Note: the PDK is modified. The flow below ran on IHP SG13G2 with a modified .lib file, in which the cells' delays, pin capacitances and power were randomly rescaled. The results are therefore not those of the original IHP SG13G2. The other PDK files (.lef, .gds, wire RC) are unchanged.

<file path="src/rtl/spi_pkg.sv">
// -----------------------------------------------------------------------------
// spi_pkg
// Shared definitions for the SPI master/slave blocks.
//   state_t       : frame state (idle / shifting)
//   spi_cpol()    : clock polarity bit of an SPI mode number (0..3)
//   spi_cpha()    : clock phase bit of an SPI mode number (0..3)
//   SPI_MIN_SYNC  : smallest synchronizer depth the blocks will build
// -----------------------------------------------------------------------------
package spi_pkg;

    typedef enum logic {
        ST_IDLE  = 1'b0,
        ST_SHIFT = 1'b1
    } state_t;

    localparam int SPI_MIN_SYNC = 2;

    // Mode bit 1 is the sclk idle level.
    function automatic logic spi_cpol(input int mode);
        return mode[1];
    endfunction

    // Mode bit 0 selects sampling on the trailing (1) or leading (0) edge.
    function automatic logic spi_cpha(input int mode);
        return mode[0];
    endfunction

endpackage

</file>
<file path="src/rtl/spi_sync.sv">
// -----------------------------------------------------------------------------
// spi_sync
// Single-bit multi-flop synchronizer for one asynchronous SPI pin.
// Parameters:
//   SYNC_STAGES : flop depth (values below SPI_MIN_SYNC are raised to it)
//   RST_VAL     : value all flops take during reset
// Ports:
//   clk, rst : system clock, asynchronous active-high reset
//   d        : asynchronous input
//   q        : synchronized output
// -----------------------------------------------------------------------------
module spi_sync
    import spi_pkg::*;
#(
    parameter int   SYNC_STAGES = 2,
    parameter logic RST_VAL     = 1'b0
) (
    input  logic clk,
    input  logic rst,
    input  logic d,
    output logic q
);

    localparam int DEPTH = (SYNC_STAGES < SPI_MIN_SYNC) ? SPI_MIN_SYNC : SYNC_STAGES;

    logic [DEPTH-1:0] sync_q;

    always_ff @(posedge clk or posedge rst) begin
        if (rst) begin
            sync_q <= {DEPTH{RST_VAL}};
        end else begin
            sync_q <= {sync_q[DEPTH-2:0], d};
        end
    end

    assign q = sync_q[DEPTH-1];

endmodule

</file>
<file path="src/rtl/spi_slave.sv">
// -----------------------------------------------------------------------------
// spi_slave
// SPI slave, all SPI pins oversampled in the clk domain (clk >= 8x sclk).
// Parameters:
//   SPI_MODE    : 0..3, bit1 = CPOL, bit0 = CPHA
//   DATA_WIDTH  : bits per word, MSB first
//   SYNC_STAGES : synchronizer depth for sclk / ss_n / mosi
// Ports:
//   clk, rst            : system clock, asynchronous active-high reset
//   sclk, ss_n, mosi    : SPI bus from the master (asynchronous)
//   miso, miso_oe       : serial data to the master, pad output enable
//   tx_data/valid/ready : next-word transmit handshake (one-word buffer)
//   rx_data, rx_valid   : last received word, 1-cycle strobe per word
//   busy                : slave is selected
//   underrun            : 1-cycle pulse, a word was needed but none buffered
//   frame_err           : 1-cycle pulse, frame ended mid-word
// -----------------------------------------------------------------------------
module spi_slave
    import spi_pkg::*;
#(
    parameter int SPI_MODE    = 0,
    parameter int DATA_WIDTH  = 8,
    parameter int SYNC_STAGES = 2
) (
    input  logic                  clk,
    input  logic                  rst,
    input  logic                  sclk,
    input  logic                  ss_n,
    input  logic                  mosi,
    output logic                  miso,
    output logic                  miso_oe,
    input  logic [DATA_WIDTH-1:0] tx_data,
    input  logic                  tx_valid,
    output logic                  tx_ready,
    output logic [DATA_WIDTH-1:0] rx_data,
    output logic                  rx_valid,
    output logic                  busy,
    output logic                  underrun,
    output logic                  frame_err
);

    localparam logic            CPOL     = spi_cpol(SPI_MODE);
    localparam logic            CPHA     = spi_cpha(SPI_MODE);
    localparam int              CNT_W    = (DATA_WIDTH > 1) ? $clog2(DATA_WIDTH) : 1;
    localparam logic [CNT_W-1:0] LAST_BIT = CNT_W'(DATA_WIDTH - 1);

    // ---- stage p0: synchronized pins --------------------------------------
    logic sclk_p0;
    logic ss_n_p0;
    logic mosi_p0;

    spi_sync #(.SYNC_STAGES(SYNC_STAGES), .RST_VAL(CPOL)) u_sync_sclk (
        .clk (clk),
        .rst (rst),
        .d   (sclk),
        .q   (sclk_p0)
    );

    spi_sync #(.SYNC_STAGES(SYNC_STAGES), .RST_VAL(1'b1)) u_sync_ss_n (
        .clk (clk),
        .rst (rst),
        .d   (ss_n),
        .q   (ss_n_p0)
    );

    spi_sync #(.SYNC_STAGES(SYNC_STAGES), .RST_VAL(1'b0)) u_sync_mosi (
        .clk (clk),
        .rst (rst),
        .d   (mosi),
        .q   (mosi_p0)
    );

    // ---- stage p1: one-cycle-old copies for edge detection ----------------
    logic sclk_p1;
    logic ss_n_p1;
    logic mosi_p1;

    always_ff @(posedge clk or posedge rst) begin
        if (rst) begin
            sclk_p1 <= CPOL;
            ss_n_p1 <= 1'b1;
            mosi_p1 <= 1'b0;
        end else begin
            sclk_p1 <= sclk_p0;
            ss_n_p1 <= ss_n_p0;
            mosi_p1 <= mosi_p0;
        end
    end

    // ---- edge / event decode ----------------------------------------------
    logic lead_edge;
    logic trail_edge;
    logic ss_fall;
    logic ss_rise;

    // Leading edge leaves the idle level, trailing edge returns to it.
    assign lead_edge  = (sclk_p1 == CPOL) && (sclk_p0 != CPOL);
    assign trail_edge = (sclk_p1 != CPOL) && (sclk_p0 == CPOL);
    assign ss_fall    =  ss_n_p1 && !ss_n_p0;
    assign ss_rise    = !ss_n_p1 &&  ss_n_p0;

    state_t                  state;
    logic [DATA_WIDTH-1:0]   tx_buf;
    logic                    tx_buf_full;
    logic [DATA_WIDTH-1:0]   tx_shift;
    logic [DATA_WIDTH-1:0]   rx_shift;
    logic [CNT_W-1:0]        bit_cnt;
    logic                    word_end;

    logic                    in_shift;
    logic                    sample_evt;
    logic                    shift_edge;
    logic                    load_evt;
    logic                    shift_evt;
    logic                    tx_accept;
    logic [DATA_WIDTH:0]     rx_ext;
    logic [DATA_WIDTH-1:0]   rx_next;

    // sclk edges only count while selected; the deselect cycle wins over them.
    assign in_shift   = (state == ST_SHIFT) && !ss_rise;
    assign sample_evt = in_shift && (CPHA ? trail_edge : lead_edge);
    assign shift_edge = in_shift && (CPHA ? lead_edge  : trail_edge);

    // CPHA=0: the first bit must be on miso before the first sample, so the
    // buffer is loaded at select time and again on the shift edge right after
    // each word's last sample. CPHA=1: the first shift edge of every word
    // (bit count still zero) is the load point.
    assign load_evt = CPHA ? (shift_edge && (bit_cnt == '0))
                           : (((state == ST_IDLE) && ss_fall) || (shift_edge && word_end));

    // A shift edge that performs a load does not also shift.
    assign shift_evt = shift_edge && !load_evt;

    assign tx_accept = tx_valid && !tx_buf_full;
    assign tx_ready  = !tx_buf_full;

    assign rx_ext  = {rx_shift, mosi_p1};
    assign rx_next = rx_ext[DATA_WIDTH-1:0];

    // ---- stage p2: frame FSM, shifters and registered outputs -------------
    always_ff @(posedge clk or posedge rst) begin
        if (rst) begin
            state       <= ST_IDLE;
            busy        <= 1'b0;
            tx_buf      <= '0;
            tx_buf_full <= 1'b0;
            tx_shift    <= '0;
            rx_shift    <= '0;
            bit_cnt     <= '0;
            word_end    <= 1'b0;
            rx_data     <= '0;
            rx_valid    <= 1'b0;
            underrun    <= 1'b0;
            frame_err   <= 1'b0;
        end else begin
            rx_valid  <= 1'b0;
            underrun  <= 1'b0;
            frame_err <= 1'b0;

            // Load takes the old buffer contents first; a word accepted in the
            // same cycle refills the freshly emptied buffer.
            if (load_evt) begin
                tx_shift <= tx_buf_full ? tx_buf : '0;
                underrun <= !tx_buf_full;
            end else if (shift_evt) begin
                tx_shift <= tx_shift << 1;
            end

            if (tx_accept) begin
                tx_buf      <= tx_data;
                tx_buf_full <= 1'b1;
            end else if (load_evt) begin
                tx_buf_full <= 1'b0;
            end

            case (state)
                ST_IDLE: begin
                    if (ss_fall) begin
                        state    <= ST_SHIFT;
                        busy     <= 1'b1;
                        bit_cnt  <= '0;
                        word_end <= 1'b0;
                        rx_shift <= '0;
                    end
                end
                ST_SHIFT: begin
                    if (ss_rise) begin
                        state     <= ST_IDLE;
                        busy      <= 1'b0;
                        frame_err <= (bit_cnt != '0);
                        bit_cnt   <= '0;
                        word_end  <= 1'b0;
                        rx_shift  <= '0;
                        tx_shift  <= '0;
                    end else begin
                        if (sample_evt) begin
                            rx_shift <= rx_next;
                            if (bit_cnt == LAST_BIT) begin
                                rx_data  <= rx_next;
                                rx_valid <= 1'b1;
                                bit_cnt  <= '0;
                                word_end <= 1'b1;
                            end else begin
                                bit_cnt <= bit_cnt + CNT_W'(1);
                            end
                        end
                        if (shift_edge) begin
                            word_end <= 1'b0;
                        end
                    end
                end
                default: begin
                    state <= ST_IDLE;
                    busy  <= 1'b0;
                end
            endcase
        end
    end

    assign miso    = busy & tx_shift[DATA_WIDTH-1];
    assign miso_oe = busy;

endmodule

</file>
<file path="config.mk">
export PLATFORM = ihp-sg13g2
export DESIGN_NAME = spi_slave
export DESIGN_NICKNAME = d
export VERILOG_FILES = /design/src/rtl/spi_pkg.sv /design/src/rtl/spi_sync.sv /design/src/rtl/spi_slave.sv
export SDC_FILE = /design/constraint.sdc
export NUM_CORES = 1
export LEC_CHECK = 0
export ABC_AREA = 1
export BUFFER_PORTS_ARGS = -buffer_cell sg13g2_buf_2
export CAP_MARGIN = 20
export CORE_AREA = 25 25 125 128
export DETAILED_ROUTE_END_ITERATION = 10
export DIE_AREA = 0 0 150 153
export LIB_FILES = /design/modified/sg13g2_stdcell_typ_1p20V_25C.lib
export MAX_ROUTING_LAYER = Metal4
export SLEW_MARGIN = 20
export SYNTH_ARGS = -nofsm -noshare
export SYNTH_HDL_FRONTEND = slang
export SYNTH_SLANG_ARGS = --single-unit
export TNS_END_PERCENT = 1
</file>
<file path="constraint.sdc">
create_clock -name clk -period 1 [get_ports clk]
set_input_delay 0.2 -clock clk [delete_from_list [all_inputs] [get_ports clk]]
set_output_delay 0.2 -clock clk [all_outputs]
set_load 0.02 [all_outputs]
</file>
<file path="ihp-sg13g2_excerpts/config.mk">
# From ihp-sg13g2/config.mk (excerpt)
# A value set with ?= is a default, which the design's own settings replace.
export DONT_USE_CELLS += \
sg13g2_lgcp_1 \
sg13g2_sighold \
sg13g2_slgcp_1 \
sg13g2_dfrbp_2
export MIN_ROUTING_LAYER    ?= Metal2
export MAX_ROUTING_LAYER    ?= Metal5
</file>
<file path="ihp-sg13g2_excerpts/tech.lef">
# From ihp-sg13g2/lef/sg13g2_tech.lef (excerpt)
LAYER Metal2
  TYPE ROUTING ;
  DIRECTION VERTICAL ;
  PITCH 0.48 ;
  WIDTH 0.20 ;
END Metal2
LAYER Metal3
  TYPE ROUTING ;
  DIRECTION HORIZONTAL ;
  PITCH 0.42 ;
  WIDTH 0.20 ;
END Metal3
LAYER Metal4
  TYPE ROUTING ;
  DIRECTION VERTICAL ;
  PITCH 0.48 ;
  WIDTH 0.20 ;
END Metal4
LAYER Metal5
  TYPE ROUTING ;
  DIRECTION HORIZONTAL ;
  PITCH 0.42 ;
  WIDTH 0.20 ;
END Metal5
# From ihp-sg13g2/lef/sg13g2_stdcell.lef (excerpt)
SITE CoreSite
  CLASS CORE ;
  SIZE 0.48 BY 3.78 ;
END CoreSite
</file>
<file path="ihp-sg13g2_excerpts/setRC.tcl">
# From ihp-sg13g2/setRC.tcl (excerpt)
# kohm/um and pF/um, for estimates until the routed wires are extracted.
set_layer_rc -layer Metal2 -resistance 2.53519E-03 -capacitance 1.69121E-04
set_layer_rc -layer Metal3 -resistance 1.54329E-03 -capacitance 1.82832E-04
set_layer_rc -layer Metal4 -resistance 6.31424E-04 -capacitance 1.66454E-04
set_layer_rc -layer Metal5 -resistance 6.84051E-04 -capacitance 8.57431E-05
set_wire_rc -signal -resistance 2.07259E-03 -capacitance 1.73072E-04
set_wire_rc -clock -resistance 2.48603E-03 -capacitance 1.44812E-04
</file>
<file path="ihp-sg13g2_excerpts/modified/cells.lib">
/* Modified .lib (not the original IHP SG13G2 values) */
/* An excerpt, not the whole library; the values are the modified ones that the flow read. Cells:
   for some kinds of gate, the type with the most instances after synthesis. Some cells of the worst
   setup path after layout are included. Delay tables are given for some arcs of that path, cut to
   the rows and columns near its slews and loads. Further tables are examples, with their first few
   index points only. Other cells, attributes and tables are omitted. */
/* /design/modified/sg13g2_stdcell_typ_1p20V_25C.lib (modified) */
library (sg13g2_stdcell_typ_1p20V_25C) {
  delay_model : table_lookup;
  capacitive_load_unit (1,pf);
  leakage_power_unit : "1pW";
  time_unit : "1ns";
  voltage_unit : "1V";
  nom_voltage : 1.2;
  power_lut_template (POWER_7x7ds1) {
    variable_1 : input_transition_time;
    variable_2 : total_output_net_capacitance;
  }
  lu_table_template (TIMING_DELAY_7x7ds1) {
    variable_1 : input_net_transition;
    variable_2 : total_output_net_capacitance;
  }
  power_lut_template (passive_POWER_7x1ds1) {
    variable_1 : input_transition_time;
  }
  cell (sg13g2_a21oi_1) {
    area : 9.072;
    cell_leakage_power : 200.335;
    pin (Y) {
      direction : "output";
      function : "!((A1*A2)+B1)";
      max_capacitance : 0.3;
      timing () {
        related_pin : "A1";
        timing_sense : negative_unate;
        timing_type : combinational;
        cell_rise (TIMING_DELAY_7x7ds1) {
          index_1 ("0.0966, 0.174, 0.3294");
          index_2 ("0.001, 0.0234, 0.039");
          values ( \
            "0.0428622, 0.124586, 0.177955", \
            "0.0511746, 0.140687, 0.194735", \
            "0.0615022, 0.169082, 0.226676" \
          );
        }
      }
      timing () {
        related_pin : "A2";
        timing_sense : negative_unate;
        timing_type : combinational;
        cell_rise (TIMING_DELAY_7x7ds1) {
          index_1 ("0.0186, 0.0966");
          index_2 ("0.001, 0.0234");
          values ( \
            "0.0324178, 0.110006", \
            "0.0490435, 0.129586" \
          );
        }
      }
      internal_power () {
        related_pin : "B1";
        rise_power (POWER_7x7ds1) {
          index_1 ("0.0186, 0.0966, 0.174");
          index_2 ("0.001, 0.0234, 0.039");
          values ( \
            "0.00238116, 0.00285625, 0.00281243", \
            "0.00231805, 0.00259201, 0.00264301", \
            "0.00248156, 0.00251073, 0.00257391" \
          );
        }
      }
    }
    pin (A1) {
      direction : "input";
      capacitance : 0.00286322;
    }
    pin (A2) {
      direction : "input";
      capacitance : 0.00289702;
    }
    pin (B1) {
      direction : "input";
      capacitance : 0.00273438;
    }
  }
  cell (sg13g2_buf_1) {
    area : 7.2576;
    pin (X) {
      direction : "output";
      function : "A";
      max_capacitance : 0.3;
      timing () {
        related_pin : "A";
        timing_sense : positive_unate;
        timing_type : combinational;
        cell_rise (TIMING_DELAY_7x7ds1) {
          index_1 ("0.0186, 0.0966");
          index_2 ("0.001, 0.0234, 0.039, 0.0648");
          values ( \
            "0.0347906, 0.0807205, 0.111224, 0.161573", \
            "0.058082, 0.10446, 0.135012, 0.185283" \
          );
        }
      }
    }
    pin (A) {
      direction : "input";
      capacitance : 0.0028066;
    }
  }
  cell (sg13g2_buf_2) {
    area : 9.072;
    cell_leakage_power : 228.747;
    pin (X) {
      direction : "output";
      function : "A";
      max_capacitance : 0.6;
    }
    pin (A) {
      direction : "input";
      capacitance : 0.00324788;
    }
  }
  cell (sg13g2_dfrbpq_1) {
    area : 48.9888;
    cell_leakage_power : 1051.66;
    pin (Q) {
      direction : "output";
      function : "IQ";
      max_capacitance : 0.3;
      timing () {
        related_pin : "CLK";
        timing_sense : non_unate;
        timing_type : rising_edge;
        cell_rise (TIMING_DELAY_7x7ds1) {
          index_1 ("0.0186, 0.0966");
          index_2 ("0.001, 0.0234, 0.039");
          values ( \
            "0.0859716, 0.121856, 0.14568", \
            "0.106636, 0.142836, 0.166724" \
          );
        }
      }
    }
    pin (CLK) {
      direction : "input";
      capacitance : 0.00246502;
      internal_power () {
        rise_power (passive_POWER_7x1ds1) {
          index_1 ("0.0186, 0.0966");
          values ( \
            "0.0199947, 0.0192955" \
          );
        }
      }
    }
    pin (D) {
      direction : "input";
      capacitance : 0.00126346;
    }
    pin (RESET_B) {
      direction : "input";
      capacitance : 0.00452713;
    }
    ff (IQ,IQN) {
      clear : "RESET_B'";
      clocked_on : "CLK";
      next_state : "D";
    }
  }
  cell (sg13g2_inv_1) {
    area : 5.4432;
    cell_leakage_power : 146.167;
    pin (Y) {
      direction : "output";
      function : "!(A)";
      max_capacitance : 0.3;
      timing () {
        related_pin : "A";
        timing_sense : negative_unate;
        timing_type : combinational;
        cell_fall (TIMING_DELAY_7x7ds1) {
          index_1 ("0.0186, 0.0966");
          index_2 ("0.001, 0.0234");
          values ( \
            "0.0161059, 0.05844", \
            "0.0321442, 0.0954585" \
          );
        }
      }
    }
    pin (A) {
      direction : "input";
      capacitance : 0.00246601;
    }
  }
  cell (sg13g2_mux2_1) {
    area : 18.144;
    cell_leakage_power : 386.752;
    pin (X) {
      direction : "output";
      function : "(!S*A0)+(S*A1)";
      max_capacitance : 0.3;
      timing () {
        related_pin : "A0";
        timing_sense : positive_unate;
        timing_type : combinational;
        cell_rise (TIMING_DELAY_7x7ds1) {
          index_1 ("0.0186, 0.0966, 0.174");
          index_2 ("0.001, 0.0234");
          values ( \
            "0.037326, 0.070691", \
            "0.0541046, 0.0876269", \
            "0.0655224, 0.0994666" \
          );
        }
      }
      internal_power () {
        related_pin : "S";
        rise_power (POWER_7x7ds1) {
          index_1 ("0.0186, 0.0966, 0.174");
          index_2 ("0.001, 0.0234");
          values ( \
            "0.0160659, 0.0167395", \
            "0.0159042, 0.0165437", \
            "0.015849, 0.0163632" \
          );
        }
      }
    }
    pin (A0) {
      direction : "input";
      capacitance : 0.00325324;
    }
    pin (A1) {
      direction : "input";
      capacitance : 0.00337499;
    }
    pin (S) {
      direction : "input";
      capacitance : 0.00590886;
    }
  }
  cell (sg13g2_nand2_1) {
    area : 7.2576;
    cell_leakage_power : 222.613;
    pin (Y) {
      direction : "output";
      function : "!(A*B)";
      max_capacitance : 0.3;
    }
    pin (A) {
      direction : "input";
      capacitance : 0.00297251;
    }
    pin (B) {
      direction : "input";
      capacitance : 0.00306746;
    }
  }
  cell (sg13g2_nand3_1) {
    area : 9.072;
    pin (Y) {
      direction : "output";
      function : "!(A*B*C)";
      max_capacitance : 0.3;
      timing () {
        related_pin : "C";
        timing_sense : negative_unate;
        timing_type : combinational;
        cell_fall (TIMING_DELAY_7x7ds1) {
          index_1 ("0.0186, 0.0966, 0.174, 0.3294");
          index_2 ("0.001, 0.0234, 0.039");
          values ( \
            "0.050293, 0.169411, 0.25119", \
            "0.0729458, 0.196911, 0.279128", \
            "0.0879023, 0.220161, 0.303461", \
            "0.108459, 0.259978, 0.348076" \
          );
        }
      }
    }
    pin (A) {
      direction : "input";
      capacitance : 0.00296616;
    }
    pin (B) {
      direction : "input";
      capacitance : 0.00309977;
    }
    pin (C) {
      direction : "input";
      capacitance : 0.00306855;
    }
  }
  cell (sg13g2_nor2_1) {
    area : 7.2576;
    cell_leakage_power : 120.239;
    pin (Y) {
      direction : "output";
      function : "!(A+B)";
      max_capacitance : 0.3;
    }
    pin (A) {
      direction : "input";
      capacitance : 0.00367922;
    }
    pin (B) {
      direction : "input";
      capacitance : 0.00353206;
    }
  }
  cell (sg13g2_nor2_2) {
    area : 10.8864;
    pin (Y) {
      direction : "output";
      function : "!(A+B)";
      max_capacitance : 0.3;
      timing () {
        related_pin : "B";
        timing_sense : negative_unate;
        timing_type : combinational;
        cell_rise (TIMING_DELAY_7x7ds1) {
          index_1 ("0.0186, 0.0966, 0.174");
          index_2 ("0.001, 0.0234");
          values ( \
            "0.0251593, 0.0804469", \
            "0.0417838, 0.107926", \
            "0.0503383, 0.130907" \
          );
        }
      }
    }
    pin (A) {
      direction : "input";
      capacitance : 0.00702202;
    }
    pin (B) {
      direction : "input";
      capacitance : 0.00678123;
    }
  }
  cell (sg13g2_o21ai_1) {
    area : 9.072;
    cell_leakage_power : 159.566;
    pin (Y) {
      direction : "output";
      function : "!((A1+A2)*B1)";
      max_capacitance : 0.3;
      timing () {
        related_pin : "A1";
        timing_sense : negative_unate;
        timing_type : combinational;
        cell_rise (TIMING_DELAY_7x7ds1) {
          index_1 ("0.0186, 0.0966, 0.174");
          index_2 ("0.001, 0.0234");
          values ( \
            "0.0588205, 0.196792", \
            "0.0839065, 0.225308", \
            "0.100218, 0.249713" \
          );
        }
      }
    }
    pin (A1) {
      direction : "input";
      capacitance : 0.00293325;
    }
    pin (A2) {
      direction : "input";
      capacitance : 0.00290632;
    }
    pin (B1) {
      direction : "input";
      capacitance : 0.00279238;
    }
  }
}
</file>
(results with the modified .lib)
# The excerpt's cells in the synthesized netlist
[synth_cells_by_type]
columns = ["lib_cell", "n", "area_um2"]
rows = [
  ["dfrbpq_1", 50, 2449.4],
  ["inv_1", 42, 228.6],
  ["a21oi_1", 30, 272.2],
  ["nand2_1", 28, 203.2],
  ["mux2_1", 16, 290.3],
  ["nand3_1", 10, 90.7],
  ["nor2_1", 7, 50.8],
  ["buf_2", 3, 27.2],
  ["buf_1", 3, 21.8],
  ["nor2_2", 1, 10.9],
  ["o21ai_1", 1, 9.1],
  ["types not in the excerpt (9)", 22, 244.7],
  ["all cells", 213, 3898.9],
]

# Slew, load and delay along the final worst setup path
# Loads are pin plus wire capacitance. Wire resistance can move a delay away from a plain table lookup.
[layout_path_start]
path_kind = "reg2reg"
launch_clk_at_ns = 0.1593
[layout_path_arcs]
columns = ["lib_cell", "pins", "edges", "wire_delay_in_ns", "input_transition_ns", "fanout", "output_load_pF", "arc_delay_ns", "t_out_ns"]
rows = [
  ["dfrbpq_1", "CLK->Q", "rise->rise", 0.0000, 0.0302, 2, 0.0086, 0.1012, 0.2605],
  ["inv_1", "A->Y", "rise->fall", 0.0001, 0.0246, 1, 0.0073, 0.0296, 0.2902],
  ["nor2_2", "B->Y", "fall->rise", 0.0001, 0.0233, 2, 0.0086, 0.0451, 0.3354],
  ["buf_1", "A->X", "rise->rise", 0.0001, 0.0422, 8, 0.0361, 0.1124, 0.4478],
  ["nand3_1", "C->Y", "rise->fall", 0.0002, 0.1067, 8, 0.0340, 0.2556, 0.7036],
  ["a21oi_1", "A1->Y", "fall->rise", 0.0009, 0.2592, 1, 0.0035, 0.0681, 0.7726],
  ["inv_1", "A->Y", "rise->fall", 0.0000, 0.0436, 1, 0.0035, 0.0267, 0.7994],
  ["a21oi_1", "A2->Y", "fall->rise", 0.0000, 0.0175, 1, 0.0046, 0.0447, 0.8441],
]
[layout_path_end]
t_arrival_ns = 0.8442
required_ns = 1.0928
slack_ns = 0.2486

(results with the modified .lib)
==> results_dict.tcl <==
set metrics [dict create \
    finalWorstSetupSlack_ps 248.6 \
    finalCriticalPeriod_ps 751.4 \
    final-hold-violation-count 0 \
    r2r_cells 7 \
    place_ws_ps 257.7 \
    syn_avg_cell_area_um2 18.31 \
    placed_area_um2 4228 \
    numCtsBuffers 9 \
    pin_count 29 \
    synth_top_cell_by_area "dfrbpq_1" \
    yosys.area.top_type_share 0.6282 \
    metal2_length_mm 3.002 \
    grt_usage 0.04970 \
    drtPass1Iterations 4 \
    whs_ps 94.82 \
    setup_viol 0 \
    p_per_area_nw_per_um2 1798 \
    min_period_over_period 0.7514 \
    pwr-share-comb 0.110 \
    max_slew_margin 0.8966 \
    endpoint "tx_shift[7]" \
    ff_latch_area_um2 2449 \
    required_ps 1090 \
    cts.hold.buffers_added 0 \
    rows 26 \
    num_antenna_cells 0 \
    synth_top_flop_cell "dfrbpq_1" \
    dr_wl_metal4_um 80 \
    final.fill_count 603 \
    yosysUniqueCellTypes 20 \
    path_max_fanout 8 \
    syn_inst 213 \
    cts_buffer_depth 2 \
    cts_tree "done" \
    p_sw_frac 0.1111 \
    switchingPower_mw 0.8766 \
    taps 0 \
    dieWidth_um 150 \
    antenna_found_initial 0 \
    via_count 1464 \
    cts.sinks 50 \
    clock_latency_ps 160 \
    drv_fanout 0 \
    ys_warn_count 1 \
    seqPwrFrac 0.753 \
    fin_area_um2 4391 \
    drt-wirelength-per-cell_um 21.00 \
    fmax_mhz 1331 \
    cp_data_arrival_time_ps 840 \
    tightest_slew_ps 259.3 \
    drive_gt1_frac 0.1636 \
    clkPwrFrac 0.137 \
    cts-resized-gates 0 \
    h-tree-depth 3 \
    worstReg2RegStart "sclk_p1" \
    gp_congestion 0.6008 \
    dr_wl_metal3_mm 2.565 \
    rsz0062_at_grt "false" \
    post-cts-setup-buffers 0 \
    numPortBuffers 28 \
    p_int_mw 7.016 \
    dp_hpwl_mm 4.397 \
    startpoint "sclk_p1" \
    drc 0 \
    viasPerCell 5.442 \
    endpoint_kind "flop" \
    yosysMostFrequentCell "dfrbpq_1" \
    hp-class "input port to flop" \
    synth_area_leaders "dfrbpq_1 (63%), mux2_1 (7.4%), a21oi_1 (7.0%), inv_1 (5.9%), nand2_1 (5.2%)" \
    syn-num-nets 227 \
    syn2layout_area_growth_pct 12.61 \
    grt_pass1_vias 1553 \
    r2r-end "tx_shift[7]" \
    synth_seq_cells 50 \
    cts_root_buf "buf_4" \
    leakagePower_nw 540.3 \
    ys_seq_area_frac 0.6282 \
    syn_area_um2 3899 \
    setup.worst_path.class "flop to flop" \
    drv_slew 0 \
    design.core.area_um2 9765 \
    critPathLaunchType "flop" \
    postRouteWirelength_mm 5.648 \
    final_util 0.4496 \
    drtIter0Drc 85 \
    die-height_um 153 \
    multi_input_area_um2 1118 \
    status "complete, no violations" \
    grt_pass1_wl_mm 9.216 \
    grt_overflow 0 \
    reg2reg_slack_ps 250 \
    peakVddDrop_mv 14.94 \
    tns_ps 0 \
    synthTopCellsByCount "dfrbpq_1 (50), inv_1 (42), a21oi_1 (30)" \
    grt_max_degree 9 \
    min_path_cells 1 \
    drv_cap 0 \
    fp.dieArea_um2 22950 \
    start_util 0.3993 \
    drtAntennaViolNets 0 \
    path_clk_slew_ps 30 \
    finish.net_count 279 \
    clock_skew_ps 2.284 \
]
## how the worst min path moves through the flow
stage	slack, ps	endpoint	startpoint
2_1_floorplan	100	mosi_p1	u_sync_mosi.sync_q[1]
3_3_place_gp	100	u_sync_sclk.sync_q[1]	u_sync_sclk.sync_q[0]
3_5_place_dp	100	mosi_p1	u_sync_mosi.sync_q[1]
4_1_cts	90	u_sync_sclk.sync_q[0]	sclk
5_1_grt	80	u_sync_sclk.sync_q[0]	sclk
6_report	90	u_sync_sclk.sync_q[0]	sclk
## power by group through the flow
stage	clock [mW]	sequential [mW]	combinational (mW)
2_1_floorplan	0	5.95	0.679
3_3_place_gp	0	5.99	0.857
3_5_place_dp	0	6.00	0.874
4_1_cts	1.12	5.95	0.877
5_1_grt	1.20	5.98	0.955
6_report	1.08	5.94	0.868
## through the flow
step,cells,power [mW]
6_report,269,7.893
5_1_grt,269,8.136
4_1_cts,269,7.952
3_5_place_dp,254,6.871
3_3_place_gp,254,6.845
2_1_floorplan,213,6.631
## state kept, by name (all words and copies together), names as in the netlist, 2 cells and up
register and cells:
u_sync_ss_n.sync_q 2, u_sync_mosi.sync_q 2, tx_buf 8, u_sync_sclk.sync_q 2
rx_shift 7, tx_shift 8, bit_cnt 3, rx_data 8
## critical path, cell delays in order, from the launching register on
cell and delay, ps:
dfrbpq_1 100, inv_1 30, nor2_2 50, buf_1 110, nand3_1 260, a21oi_1 70, inv_1 30, a21oi_1 40
## layer usage
metal	track usage	vias up	part of all wire
Metal1	-	831	-
Metal2	0.08903	615	0.53
Metal3	0.05794	18	0.45
Metal4	0	0	0.014
Metal5	-	-	0
## cells by family after synthesis
family | after synthesis | share of synthesized area
buffers and inverters | 53 | 0.08516
AND/OR/NAND/NOR | 52 | 0.1061
multiplexers | 16 | 0.07446
AO/OA/AOI/OAI | 42 | 0.1060
flip-flops | 50 | 0.6282
## cell usage in the layout, fill, tap and decap left out, types with 7 or more instances in the layout
master / netlist / layout
buf_1: 3 / 21
inv_1: 42 / 48
nand3_1: 10 / 10
nand2_1: 28 / 28
buf_4: 2 / 9
a21oi_1: 30 / 30
a22oi_1: 7 / 7
mux2_1: 16 / 16
buf_2: 3 / 28
dfrbpq_1: 50 / 50
nor2_1: 7 / 7
## final cells by class
type / count / area share
Inverter: 45 / 0.05785
Timing Repair Buffer: 49 / 0.09256
Multi-Input combinational cell: 110 / 0.2545
Sequential cell: 50 / 0.5579
Clock buffer: 9 / 0.02975
Clock inverter: 6 / 0.007438
Power figures use the tool's default switching activity.
